### config.mk
export PLATFORM = ihp-sg13g2
export DESIGN_NAME = tc_spi_frame_master
export DESIGN_NICKNAME = d
export VERILOG_FILES = /design/src/rtl/tc_spi_frame_master.sv
export SDC_FILE = /design/constraint.sdc
export NUM_CORES = 1
export LEC_CHECK = 0
export ABC_AREA = 0
export BUFFER_PORTS_ARGS = -buffer_cell sg13g2_buf_4
export CAP_MARGIN = 10
export CORE_ASPECT_RATIO = 0.8
export CORE_MARGIN = 35
export CORE_UTILIZATION = 59
export CTS_CLUSTER_SIZE = 6
export DETAILED_ROUTE_END_ITERATION = 10
export PLACE_DENSITY = 0.87
export SKIP_CTS_REPAIR_TIMING = 1
export SLEW_MARGIN = 40
export SYNTH_ARGS = -nofsm -noshare
export SYNTH_HDL_FRONTEND = slang
export SYNTH_SLANG_ARGS = --single-unit
### constraint.sdc
create_clock -name clk125 -period 3.1 [get_ports clk125]
set_input_delay 0.31 -clock clk125 [delete_from_list [all_inputs] [get_ports clk125]]
set_output_delay 0.31 -clock clk125 [all_outputs]
set_load 0.005 [all_outputs]
### src/rtl/tc_spi_frame_master.sv
// tc_spi_frame_master: mode-0, MSB-first SPI frame engine fed by a valid/ready command port.
// Define TC_SPI_RDBK_EN to build the SDO receive path; otherwise rx_data is tied to zero.
module tc_spi_frame_master #(
  parameter int unsigned FRAME_W = 24,
  parameter int unsigned DIV     = 4,
  parameter int unsigned CS_GAP  = 4
) (
  input  logic               clk125,
  input  logic               rst,
  input  logic [FRAME_W-1:0] tx_data,
  input  logic               tx_valid,
  output logic               tx_ready,
  output logic [FRAME_W-1:0] rx_data,
  output logic               rx_valid,
  output logic               busy,
  output logic               spi_csn,
  output logic               spi_sck,
  output logic               spi_sdi,
  input  logic               spi_sdo
);

  localparam int unsigned BIT_W = $clog2(FRAME_W + 1);
  localparam int unsigned DIV_W = $clog2(DIV + 1);
  localparam int unsigned GAP_W = $clog2(CS_GAP + 1);

  typedef enum logic [2:0] {IDLE, SETUP, SHIFT_H, SHIFT_L, GAP} state_t;

  state_t             state, state_nx;
  logic [DIV_W-1:0]   div_cnt;
  logic [GAP_W-1:0]   gap_cnt;
  logic [BIT_W-1:0]   bit_cnt;
  logic [FRAME_W-1:0] tx_sr;
  logic               accept;
  logic               div_done;
  logic               gap_done;
  logic               sck_fall;
  logic               frame_end;

  assign accept    = tx_valid & tx_ready;
  assign div_done  = (div_cnt == DIV_W'(DIV - 1));
  assign gap_done  = (gap_cnt == GAP_W'(CS_GAP - 1));
  assign sck_fall  = (state == SHIFT_H) && (state_nx == SHIFT_L);
  assign frame_end = (state == SHIFT_L) && (state_nx == GAP);

  always_comb begin
    state_nx = state;
    unique case (state)
      IDLE:    if (accept)   state_nx = SETUP;
      SETUP:   if (div_done) state_nx = SHIFT_H;
      SHIFT_H: if (div_done) state_nx = SHIFT_L;
      SHIFT_L: if (div_done) state_nx = (bit_cnt != '0) ? SHIFT_H : GAP;
      GAP:     if (gap_done) state_nx = IDLE;
      default:               state_nx = IDLE;
    endcase
  end

  // Outputs are registered from the next state so they change on the same edge as the FSM.
  always_ff @(posedge clk125) begin
    if (rst) begin
      state    <= IDLE;
      div_cnt  <= '0;
      gap_cnt  <= '0;
      bit_cnt  <= '0;
      tx_sr    <= '0;
      spi_csn  <= 1'b1;
      spi_sck  <= 1'b0;
      spi_sdi  <= 1'b0;
      tx_ready <= 1'b0;
      busy     <= 1'b1;
      rx_valid <= 1'b0;
    end else begin
      state    <= state_nx;
      spi_csn  <= !(state_nx inside {SETUP, SHIFT_H, SHIFT_L});
      spi_sck  <= (state_nx == SHIFT_H);
      tx_ready <= (state_nx == IDLE);
      busy     <= (state_nx != IDLE);
      rx_valid <= frame_end;

      if (state_nx != state) begin
        div_cnt <= '0;
      end else if (state inside {SETUP, SHIFT_H, SHIFT_L}) begin
        div_cnt <= div_cnt + 1'b1;
      end

      if ((state == GAP) && (state_nx == GAP)) begin
        gap_cnt <= gap_cnt + 1'b1;
      end else begin
        gap_cnt <= '0;
      end

      // bit_cnt holds the bits not yet clocked out, including the one on SDI.
      if (accept) begin
        tx_sr   <= tx_data;
        bit_cnt <= BIT_W'(FRAME_W);
        spi_sdi <= tx_data[FRAME_W-1];
      end else if (sck_fall) begin
        bit_cnt <= bit_cnt - 1'b1;
        if (bit_cnt > BIT_W'(1)) begin
          tx_sr   <= {tx_sr[FRAME_W-2:0], 1'b0};
          spi_sdi <= tx_sr[FRAME_W-2];
        end
      end else if (state_nx == GAP) begin
        spi_sdi <= 1'b0;
      end
    end
  end

`ifdef TC_SPI_RDBK_EN
  logic [FRAME_W-1:0] rx_sr;

  always_ff @(posedge clk125) begin
    if (rst) begin
      rx_sr   <= '0;
      rx_data <= '0;
    end else begin
      if ((state != SHIFT_H) && (state_nx == SHIFT_H)) begin
        rx_sr <= {rx_sr[FRAME_W-2:0], spi_sdo};
      end
      if (frame_end) begin
        rx_data <= rx_sr;
      end
    end
  end
`else
  logic unused_sdo;

  assign unused_sdo = spi_sdo;
  assign rx_data    = '0;
`endif

endmodule

Word level (Yosys, flattened, before mapping)
Index checks and enable logic that the tools add are counted.
{"block": "totals", "output_inout_bits": 30, "elab_cells": 64, "reg_bits": 43, "in_bits": 28}
{"block": "op_classes", "muxes": 16, "n_reduce_logical": 18, "bitwise_logic": 2, "n_eq_ne": 12, "n_addsub": 3, "magnitude_cmp": 1}
{"operator": "23-bit 2-to-1 mux", "count": 3}
{"operator": "3-bit by 2-bit equality test with 1-bit output, second input constant", "count": 6}
{"operator": "3-bit 2-to-1 mux", "count": 6}
{"operator": "3-bit case mux with 5 select lines", "count": 1}
{"operator": "3-bit nonzero test", "count": 4}
{"operator": "5-bit 2-to-1 mux", "count": 2}
{"operator": "3-bit by 1-bit adder with 3-bit output, second input constant", "count": 2}
{"operator": "3-bit by 1-bit equality test with 1-bit output, second input constant", "count": 2}
{"operator": "3-bit equality test, second input constant", "count": 2}
{"operator": "3-bit logical NOT", "count": 2}
{"operator": "2-bit OR reduction", "count": 3}
{"operator": "5-bit by 1-bit > comparator with 1-bit output, second input constant", "count": 1}
{"operator": "5-bit nonzero test", "count": 1}
{"operator": "5-bit by 1-bit subtractor with 5-bit output, second input constant", "count": 1}
{"operator": "1-bit 2-to-1 mux", "count": 4}
{"operator": "2-bit AND reduction", "count": 2}
{"operator": "2-bit nonzero test", "count": 2}
{"operator": "1-bit logical AND", "count": 3}
{"operator": "3-bit by 2-bit inequality test with 1-bit output, second input constant", "count": 1}
{"operator": "3-bit inequality test", "count": 1}
{"operator": "1-bit AND", "count": 1}
{"operator": "1-bit logical NOT", "count": 1}
{"operator": "1-bit NOT", "count": 1}

Logic depth before layout (Yosys ltp)
Gate-level depths: netlist of the first run.
{"block": "depth", "depth_word": 8, "mapped_depth": 7, "depth_no_buf": 5}

Worst setup path before layout of the first run
OpenSTA, ideal clock, no wires.
{"block": "synth_path", "kind": "input port to flip-flop", "startpoint": "input tx_valid", "endpoint": "register tx_sr[18]", "arrival_ns": 1.021, "stages": 6, "path_slack_ns": 1.951, "setup_time_ns": 0.127, "t_required_ns": 2.973, "path_buffers": 2, "path_cell_list": "and2_1 buf_2 buf_1 mux2_1 nor2_1 nor3_2"}
{"block": "synth_between", "elab_chain_len": 7, "word_cells_on_any_way": 9, "cone_classes": "1 x eq/ne; 3 x mux; 1 x bitwise; 4 x reduce/logical"}
{"element": "start: declaration", "line": "11", "source": "input logic tx_valid,"}
{"element": "1-bit AND *", "line": "39", "source": "assign accept = tx_valid & tx_ready;"}
{"element": "3-bit 2-to-1 mux", "line": "48", "source": "IDLE: if (accept) state_nx = SETUP;"}
{"element": "3-bit case mux with 5 select lines", "line": "47", "source": "unique case (state)"}
{"element": "3-bit by 2-bit equality test with 1-bit output", "line": "42", "source": "assign sck_fall = (state == SHIFT_H) && (state_nx == SHIFT_L);"}
{"element": "1-bit logical AND", "line": "42"}
{"element": "2-bit nonzero test (no line)"}
{"element": "2-bit AND reduction (no line)"}
{"element": "end signal: assignment", "line": "93", "source": "tx_sr <= tx_data;"}
{"element": "end signal: assignment", "line": "99", "source": "tx_sr <= {tx_sr[FRAME_W-2:0], 1'b0};"}
{"element": "end: declaration", "line": "32", "source": "logic [FRAME_W-1:0] tx_sr;"}
Mark *: on every way between the ends. The rest lies on a longest branch, timed or not.
A chain may end at the register's enable or synchronous reset.

Worst setup path after layout of the first run
{"block": "layout_path", "startpoint": "register div_cnt[0]", "endpoint": "register tx_sr[6]"}
{"block": "layout_between", "elab_chain_len": 7, "word_cells_on_any_way": 9, "cone_classes": "2 x eq/ne; 4 x mux; 3 x reduce/logical"}
{"element": "start: declaration", "line": "29", "source": "logic [DIV_W-1:0] div_cnt;"}
{"element": "start signal: assignment", "line": "82", "source": "div_cnt <= div_cnt + 1'b1;"}
{"element": "3-bit by 2-bit equality test with 1-bit output *", "line": "40", "source": "assign div_done = (div_cnt == DIV_W'(DIV - 1));"}
{"element": "3-bit 2-to-1 mux, on equally long branches", "line": "51, 49, 50"}
{"element": "3-bit case mux with 5 select lines *", "line": "47"}
{"element": "3-bit by 2-bit equality test with 1-bit output *", "line": "42"}
{"element": "1-bit logical AND *", "line": "42"}
{"element": "2-bit nonzero test (no line) *"}
{"element": "2-bit AND reduction (no line) *"}
Marked as above.

==> flow_metrics.env, run 1 <==
export IMPL_status="complete, no violations"
export IMPL_irDropWorstVdd_uv=2130
export IMPL_dr_wl_metal3_microns=3750
export IMPL_coreArea_sq_um=6830
export IMPL_syn_cell_area_sq_um=4280
export IMPL_required_ns=3.20
export IMPL_clockRootBuffer="buf_4"
export IMPL_synthCells=246
export IMPL_clock_path_buffers=2
export IMPL_worst_ep_arrival_time_ns=1.65
export IMPL_drive_gt1_frac=0.190
export IMPL_yosysSeqAreaShare=0.492
export IMPL_cp_max_fo=8
export IMPL_fin_crit_ns=1.55
export IMPL_synth_distinct_cells=30
export IMPL_drc=0
export IMPL_setup_viol=0
export IMPL_wl_microns=7930
export IMPL_hpwl_microns=6500
export IMPL_metal2_length_microns=4060
export IMPL_cts_tree="built"
export IMPL_finalMaxSlewViolations=0
export IMPL_fin_tns_setup_ns=0
export IMPL_antenna_found_initial=0
export IMPL_tightest_slew_ns=0.270
export IMPL_whs_ns=0.244
export IMPL_rsz0062_at_grt="false"
export IMPL_critPathKind="reg -> reg"
export IMPL_dp_slack_ns=1.47
export IMPL_grt_max_degree=9
export IMPL_num_io_pins=58
export IMPL_clkSinkCount=43
export IMPL_die_area_sq_um=24200
export IMPL_yosys_area_share_simple=0.274
export IMPL_die_w_microns=165
export IMPL_io_buffers=32
export IMPL_synth_area_mux_share=0.0975
export IMPL_avgViaCountPerCell=5.05
export IMPL_min_path_type="in -> reg"
export IMPL_clk_pin_slew_ns=0.05
export IMPL_cpMaxStageDelayCell="nand3b_1"
export IMPL_synthXorXnorAreaFrac=0.0305
export IMPL_dr_total_vias=1697
export IMPL_area_growth_syn_to_layout_pct=20.7
export IMPL_yosysWarnings=1
export IMPL_wl_metal4_microns=120
export IMPL_die_h_microns=146
export IMPL_cts_buffers=9
export IMPL_ant_nets=0
export IMPL_post_drt_wl_per_cell_microns=23.6
export IMPL_cp_common_cell="buf_1"
export IMPL_track_usage=0.0460
export IMPL_power_leakage_nw=128
export IMPL_powerDensity_nw_per_um2=223
export IMPL_hold_violations=0
export IMPL_fin_crit_sh=0.500
export IMPL_grt_pass1_wl_microns=12200
export IMPL_fmax_ghz=0.646
export IMPL_synth_seq_cells=43
export IMPL_crit_path_end_kind="flip-flop"
export IMPL_grt_pass1_vias=1841
export IMPL_startpoint_type="flip-flop"
export IMPL_start_util=0.627
export IMPL_syn_avg_cell_area_sq_um=17.4
export IMPL_num_rows=19
export IMPL_h_tree_depth=3
export IMPL_worstPathCellList="nand3b_1 -> nor4_2 -> or2_1 -> buf_1 -> buf_1 -> nor2_1 -> nor3_2"
export IMPL_antenna_cells=0
export IMPL_synth_compound_area_frac=0.0233
export IMPL_taps=0
export IMPL_first_iter_violations=76
export IMPL_cap_violations=0
export IMPL_gp_congestion=0.520
export IMPL_drv_fanout=0
export IMPL_synth_comb_area_leader="simple AND/OR/NAND/NOR gates"
export IMPL_grt_remaining_overflow=0
export IMPL_skew_ns=0.00582
export IMPL_first_pass_iters=4
export IMPL_setup_slack_ns=1.55
export IMPL_clk_latency_ns=0.23
export IMPL_slew_headroom=0.892
export IMPL_slowest_delay_ns=0.27
export IMPL_finalNetCount=361
per-layer routing:
| metal | up-vias | GRT usage | share of wire |
|---|---|---|---|
| Metal1 | 937 | - | - |
| Metal2 | 740 | 0.103 | 0.51 |
| Metal3 | 20 | 0.0813 | 0.47 |
| Metal4 | 0 | 0.00144 | 0.015 |
| Metal5 | - | 0 | 0 |
sequential cells by signal, summed over array words and instances, names as in the netlist:
name and cells:
spi_sdi 1, state 3, gap_cnt 3, busy 1, tx_sr 23, rx_valid 1
spi_csn 1, spi_sck 1, tx_ready 1, div_cnt 3, bit_cnt 5
final timing paths:
| path | depth (start not counted) | slack (ns) | to | from |
|---|---|---|---|---|
| setup reg to reg | 7 | 1.55 | tx_sr[6] | div_cnt[0] |
| hold reg to reg | 2 | 0.28 | gap_cnt[2] | gap_cnt[2] |
| hold / removal | 2 | 0.24 | bit_cnt[0] | rst |
| setup / recovery | 7 | 1.55 | tx_sr[6] | div_cnt[0] |
Yosys cell counts, drive strengths merged:
library cell	count	area share
tiehi	1	0.0017
a21oi	3	0.0064
nor2b	5	0.011
o21ai	4	0.0085
dfrbpq	43	0.49
xor2	4	0.014
nor4	4	0.018
nand3b	4	0.012
a22oi	2	0.0051
tielo	1	0.0017
nand2	8	0.014
nand3	1	0.0021
and2	4	0.0085
buf	37	0.075
nand4	1	0.0025
or2	1	0.0021
or3	1	0.0030
and3	1	0.0030
a221oi	1	0.0034
nand2b	1	0.0021
xnor2	5	0.017
inv	3	0.0038
nor3	29	0.095
mux2	23	0.097
or4	1	0.0034
nor2	58	0.098
worst max-delay path: cells and delay by family, from the launching register on:
kind,cells,cell delay [ns]
AND/OR/NAND/NOR,5,0.81
buffers and inverters,2,0.38
flip-flops,1,0.23
cell families after synthesis:
logic type | after synthesis
other | 2
and+or+nand+nor | 119
DFF | 43
buffers and inverters | 40
AOI/OAI and AO/OA | 10
xor gates and xnor gates | 9
muxes | 23
cell usage in the layout (no fill, tap or decap), drive strengths merged, types with 4 or more instances in the layout:
cell type  instances
nand2              8
inv                8
mux2              23
nor3              29
dfrbpq            43
nor2b              5
xnor2              5
tiehi             43
o21ai              4
xor2               4
nand3b             4
nor2              58
nor4               4
tielo             24
buf               57
and2               4
power by group:
| group | total, W | internal, W | switching (W) |
|---|---|---|---|
| sequential | 0.000795 | 0.000783 | 0.0000113 |
| combinational | 0.000124 | 0.0000626 | 0.0000616 |
| clock | 0.000236 | 0.000111 | 0.000124 |
cell type report:
cell class                 count  area (sq um)
sequential                    43          2110
multi-input combinational    161          1820
fill                         309          1660
timing repair buffer          48           581
tie                           67           486
clock buffer                   9           131
clock inverter                 5          27.2
inverter                       3          16.3
through the flow:
stage,utilization,total power [W],cell area (sq um),instances
after floorplan,-,0.000894,4750,311
after global placement,0.734,0.000921,5010,322
after detailed placement,0.734,0.000925,5010,322
after CTS,0.757,0.00116,5170,336
after global routing,0.757,0.00120,5170,336
final,0.757,0.00115,5170,336
(Power assumes the default switching activity.)
==> run 2: changes to the inputs <==
Settings changed: CORE_UTILIZATION 59 to 49, PLACE_DENSITY 0.87 to 0.77.
Clock period 3.1 ns to 1.4 ns, I/O delays scaled along.
==> run 2 against run 1 <==
  * Wire length decreased by 1.0%
  * Sequential share of layout area is 0.77 points lower
  * Core utilization shrank 12 points
  * Final cell count grew 2.4%
  * Clock skew is 0.0014 ns lower
  * Global-route usage shrank 0.56 points
  * Critical path depth is 1 lower
  * First-iteration DRC count increased by 13%
  * Worst setup slack worse by 1.4 ns
  * Via count shrank 0.71%
==> flow_metrics.env, run 2 (synthesis results as in run 1) <==
export IMPL_first_iter_violations=86
export IMPL_whs_ns=0.0510
export IMPL_h_tree_depth=3
export IMPL_dr_total_vias=1685
export IMPL_die_h_microns=154
export IMPL_wl_metal4_microns=91
export IMPL_grt_remaining_overflow=0
export IMPL_die_w_microns=175
export IMPL_clkSinkCount=43
export IMPL_cp_max_fo=8
export IMPL_drv_fanout=0
export IMPL_n_fill_cell=428
export IMPL_cts_tree="built"
export IMPL_rsz0062_at_grt="false"
export IMPL_taps=0
export IMPL_min_path_type="in -> reg"
export IMPL_startpoint_type="flip-flop"
export IMPL_clock_path_buffers=2
export IMPL_fin_crit_sh=0.905
export IMPL_clockRootBuffer="buf_4"
export IMPL_hpwl_microns=6560
export IMPL_reg2regPathDepth=6
export IMPL_drc=0
export IMPL_skew_ns=0.00437
export IMPL_track_usage=0.0403
export IMPL_power_w=0.00256
export IMPL_grt_pass1_wl_microns=12100
export IMPL_grt_pass1_vias=1876
export IMPL_io_buffers=32
export IMPL_dr_wl_metal3_microns=3510
export IMPL_status="complete, no violations"
export IMPL_area_growth_syn_to_layout_pct=23.1
export IMPL_fmax_ghz=0.790
export IMPL_finalMaxSlewViolations=0
export IMPL_tightest_slew_ns=0.289
export IMPL_cap_violations=0
export IMPL_critPathKind="reg -> reg"
export IMPL_first_pass_iters=4
export IMPL_gp_congestion=0.524
export IMPL_post_drt_wl_per_cell_microns=22.8
export IMPL_avgViaCountPerCell=4.90
export IMPL_drive_gt1_frac=0.198
export IMPL_start_util=0.518
export IMPL_final_cell_mix="58 x nor2_1, 43 x dfrbpq_1, 43 x tiehi"
export IMPL_antenna_cells=0
export IMPL_clk_latency_ns=0.23
export IMPL_grt_max_degree=9
export IMPL_hold_violations=0
export IMPL_coreArea_sq_um=8270
export IMPL_ant_nets=0
export IMPL_fin_crit_ns=1.27
export IMPL_clk_pin_slew_ns=0.04
export IMPL_num_rows=21
export IMPL_wl_microns=7850
export IMPL_multi_input_area_sq_um=1820
export IMPL_die_area_sq_um=26800
export IMPL_required_ns=1.50
export IMPL_fin_tns_setup_ns=0
export IMPL_powerDensity_nw_per_um2=487
export IMPL_reg_top3="tx_sr (23), bit_cnt (5)"
export IMPL_power_leakage_nw=214
export IMPL_dpl_cell_area_sq_um=5110
export IMPL_top_register="tx_sr"
export IMPL_seqCellArea_sq_um=2110
export IMPL_antenna_found_initial=0
export IMPL_metal2_length_microns=4250
export IMPL_crit_path_end_kind="flip-flop"
export IMPL_num_io_pins=58
export IMPL_min_path_cells=2
export IMPL_finalNetCount=369
export IMPL_cts_buffers=9
export IMPL_finalInstanceArea_sq_um=5270
export IMPL_irDropWorstVdd_uv=3940
export IMPL_worst_ep_arrival_time_ns=1.37
export IMPL_final_common_cell="nor2_1"
export IMPL_slew_headroom=0.885
export IMPL_largest_register_ffs=23
export IMPL_setup_viol=0
## run 2: final timing paths
kind,endpoint,slack (ns),startpoint
max reg2reg,tx_sr[3],0.13,state[1]
min reg2reg,gap_cnt[2],0.27,gap_cnt[2]
min,state[2],0.05,rst
max,tx_sr[3],0.13,state[1]
## run 2: routing by layer
layer | GRT usage | part of all wire | up-vias
Metal1 | - | - | 954
Metal2 | 0.0986 | 0.54 | 713
Metal3 | 0.0659 | 0.45 | 18
Metal4 | 0 | 0.012 | 0
Metal5 | 0 | 0 | -
## run 2: layout make-up
class / instances / share of cell area
clock inverters: 5 / 0.00517
tie cells: 67 / 0.0923
flip-flops and latches: 43 / 0.400
repair buffers: 56 / 0.129
inverters: 3 / 0.00310
clock buffers: 9 / 0.0248
multi-input cells: 161 / 0.346
## run 2: through the flow
stage | utilization | instances | setup WS (ns)
after global placement | 0.618 | 330 | 0.176
after CTS | 0.637 | 344 | 0.123
after detailed placement | 0.618 | 330 | 0.149
after floorplan | - | 311 | 0.312
after global routing | 0.637 | 344 | 0.0415
final | 0.637 | 344 | 0.134
## run 2: critical path, stage by stage (launching register included)
cell	delay, ns
dfrbpq_1	0.25
nand2b_1	0.16
nor4_2	0.17
or2_1	0.19
buf_1	0.20
nor2_1	0.08
nor3_2	0.09
## run 2: power breakdown
group,switching (W),total (W),internal [W]
clock network,0.000273,0.000520,0.000247
logic,0.000137,0.000286,0.000148
registers,0.0000242,0.00176,0.00173
total,0.000434,0.00256,0.00213
==> run 3: changes to the inputs <==
Settings changed: ABC_AREA 0 to 1, CORE_ASPECT_RATIO 0.8 to 0.7, CORE_UTILIZATION 49 to 30, PLACE_DENSITY 0.77 to default.
==> run 3 against run 2 <==
  * Synthesized area rose by 1.1%
  * Register-to-register slack improved by 0.03 ns
  * Total power rose by 9.9%
  * Combinational power fell by 12%
  * Clock power rose by 55%
  * First-iteration DRC count fell by 26%
  * Die area rose by 36%
  * Worst setup slack improved by 0.032 ns
  * Sequential share of layout area rose by 0.29 points
  * Global-route usage fell by 0.83 points
  * Design area fell by 0.72%
  * Non-clock buffer count fell by 6
  * Largest power group unchanged
  * Highest routed layer unchanged
==> flow_metrics.env, run 3 <==
export IMPL_top_register="tx_sr"
export IMPL_finalMaxSlewViolations=0
export IMPL_fin_tns_setup_ns=0
export IMPL_netlist_top_cells_area="dfrbpq_1 49%, a21oi_1 6.9%, a21oi_2 6.0%"
export IMPL_cts_buffers=9
export IMPL_synth_top_flop_cell="dfrbpq_1"
export IMPL_dpl_cell_area_sq_um=4990
export IMPL_synth_area_mux_share=0
export IMPL_rsz0062_at_grt="false"
export IMPL_antenna_cells=0
export IMPL_coreArea_sq_um=13500
export IMPL_taps=0
export IMPL_io_buffers=32
export IMPL_synthCells=281
export IMPL_wl_microns=8430
export IMPL_slew_headroom=0.912
export IMPL_yosys_area_share_simple=0.181
export IMPL_n_fill_cell=899
export IMPL_whs_ns=0.169
export IMPL_yosysTopAreaCellShare=0.487
export IMPL_clock_path_buffers=2
export IMPL_critPathKind="reg -> reg"
export IMPL_synthXorXnorAreaFrac=0.00671
export IMPL_gp_congestion=0.496
export IMPL_multi_input_area_sq_um=1620
export IMPL_fmax_ghz=0.810
export IMPL_fin_util=0.387
export IMPL_metal2_length_microns=4650
export IMPL_power_leakage_nw=533
export IMPL_drv_fanout=0
export IMPL_hpwl_microns=6940
export IMPL_skew_ns=0.00323
export IMPL_yosysTopAreaCell="dfrbpq_1"
export IMPL_drc=0
export IMPL_grt_pass1_wl_microns=12800
export IMPL_first_pass_iters=4
export IMPL_finalNetCount=399
export IMPL_post_drt_wl_per_cell_microns=22.5
export IMPL_crit_path_end_kind="flip-flop"
export IMPL_wl_metal4_microns=47
export IMPL_min_path_type="in -> reg"
export IMPL_largest_register_ffs=23
export IMPL_grt_pass1_vias=1991
export IMPL_seqCellArea_sq_um=2110
export IMPL_ant_nets=0
export IMPL_syn_avg_cell_area_sq_um=15.4
export IMPL_first_iter_violations=64
export IMPL_finalInstanceArea_sq_um=5230
export IMPL_cp_max_fo=8
export IMPL_num_io_pins=58
export IMPL_die_h_microns=170
export IMPL_yosysMostFrequentCell="dfrbpq_1"
export IMPL_final_cell_mix="43 x dfrbpq_1, 43 x tiehi, 33 x a21oi_1"
export IMPL_reg_top3="tx_sr (23), bit_cnt (5)"
export IMPL_synth_common_cells="43 x dfrbpq_1, 33 x a21oi_1, 28 x nor2_1, 26 x buf_1, 25 x o21ai_1"
export IMPL_hold_violations=0
export IMPL_tightest_slew_ns=0.221
export IMPL_start_util=0.320
export IMPL_fin_crit_ns=1.23
export IMPL_area_growth_syn_to_layout_pct=20.9
export IMPL_die_area_sq_um=36400
export IMPL_cap_violations=0
export IMPL_antenna_found_initial=0
export IMPL_required_ns=1.45
export IMPL_dp_slack_ns=0.159
export IMPL_clk_latency_ns=0.17
export IMPL_powerDensity_nw_per_um2=539
export IMPL_clkSinkCount=43
export IMPL_dr_wl_metal3_microns=3730
export IMPL_avgViaCountPerCell=4.77
export IMPL_yosysWarnings=1
export IMPL_grt_max_degree=9
export IMPL_grt_remaining_overflow=0
export IMPL_h_tree_depth=3
export IMPL_dr_total_vias=1784
export IMPL_yosysSeqAreaShare=0.487
export IMPL_die_w_microns=214
export IMPL_track_usage=0.0321
export IMPL_setup_slack_ns=0.166
export IMPL_num_rows=25
export IMPL_synth_seq_cells=43
export IMPL_fin_crit_sh=0.881
export IMPL_cts_tree="built"
export IMPL_drive_gt1_frac=0.198
export IMPL_clk_pin_slew_ns=0.03
export IMPL_clockRootBuffer="buf_8"
export IMPL_irDropWorstVdd_uv=4390
export IMPL_synth_distinct_cells=30
export IMPL_synth_compound_area_frac=0.187
export IMPL_status="complete, no violations"
export IMPL_worst_ep_arrival_time_ns=1.28
export IMPL_setup_viol=0
export IMPL_synth_comb_area_leader="compound AO/OA/AOI/OAI gates"
export IMPL_startpoint_type="flip-flop"
export IMPL_syn_cell_area_sq_um=4330
[run 3: cells by family (layout without fill, tap and decap cells)]
family                    count (synthesis)  in the layout
buffers and inverters                    64             92
other                                     2             67
AOI/OAI and AO/OA                        78             78
and+or+nand+nor                          92             92
xor gates and xnor gates                  2              2
DFF                                      43             43
[run 3: per-stage QoR]
step / instances / total power, W
finish: 374 / 0.00282
global route: 374 / 0.00292
CTS: 374 / 0.00284
detailed placement: 360 / 0.00202
global placement: 360 / 0.00202
floorplan: 346 / 0.00196
[run 3: path summary, 6_finish.rpt]
check              from         end  slack [ns]  depth (start not counted)
min reg2reg  gap_cnt[0]  gap_cnt[0]        0.27                          1
max          div_cnt[0]   tx_sr[20]        0.17                          9
min          tx_data[0]    tx_sr[0]        0.17                          3
max reg2reg  div_cnt[0]   tx_sr[20]        0.17                          9
[run 3: report_power, final]
group,internal [W],switching (W)
Sequential,0.00174,0.0000207
Combinational,0.000107,0.000144
Clock,0.000483,0.000325
Total,0.00233,0.000490
[run 3: final cells by class]
type                            instances  area share
Sequential cell                        43       0.403
Clock inverter                          5     0.00520
Multi-Input combinational cell        172       0.310
Timing Repair Buffer                   50       0.115
Clock buffer                            9      0.0406
Tie cell                               67      0.0930
Inverter                               28      0.0340
[run 3: critical path, cell delays in order, from the launching register on]
cell,delay (ns)
dfrbpq_1,0.20
nand2_2,0.06
nor2b_2,0.13
nand2_2,0.12
nand2_2,0.06
nand2_2,0.13
inv_8,0.05
buf_1,0.18
o21ai_1,0.12
a21oi_2,0.07
[run 3: per-layer routing]
layer,global-route usage,vias up,share of wire
Metal1,-,1040,-
Metal2,0.0783,734,0.55
Metal3,0.0527,10,0.44
Metal4,0,0,0.0056
Metal5,0,-,0
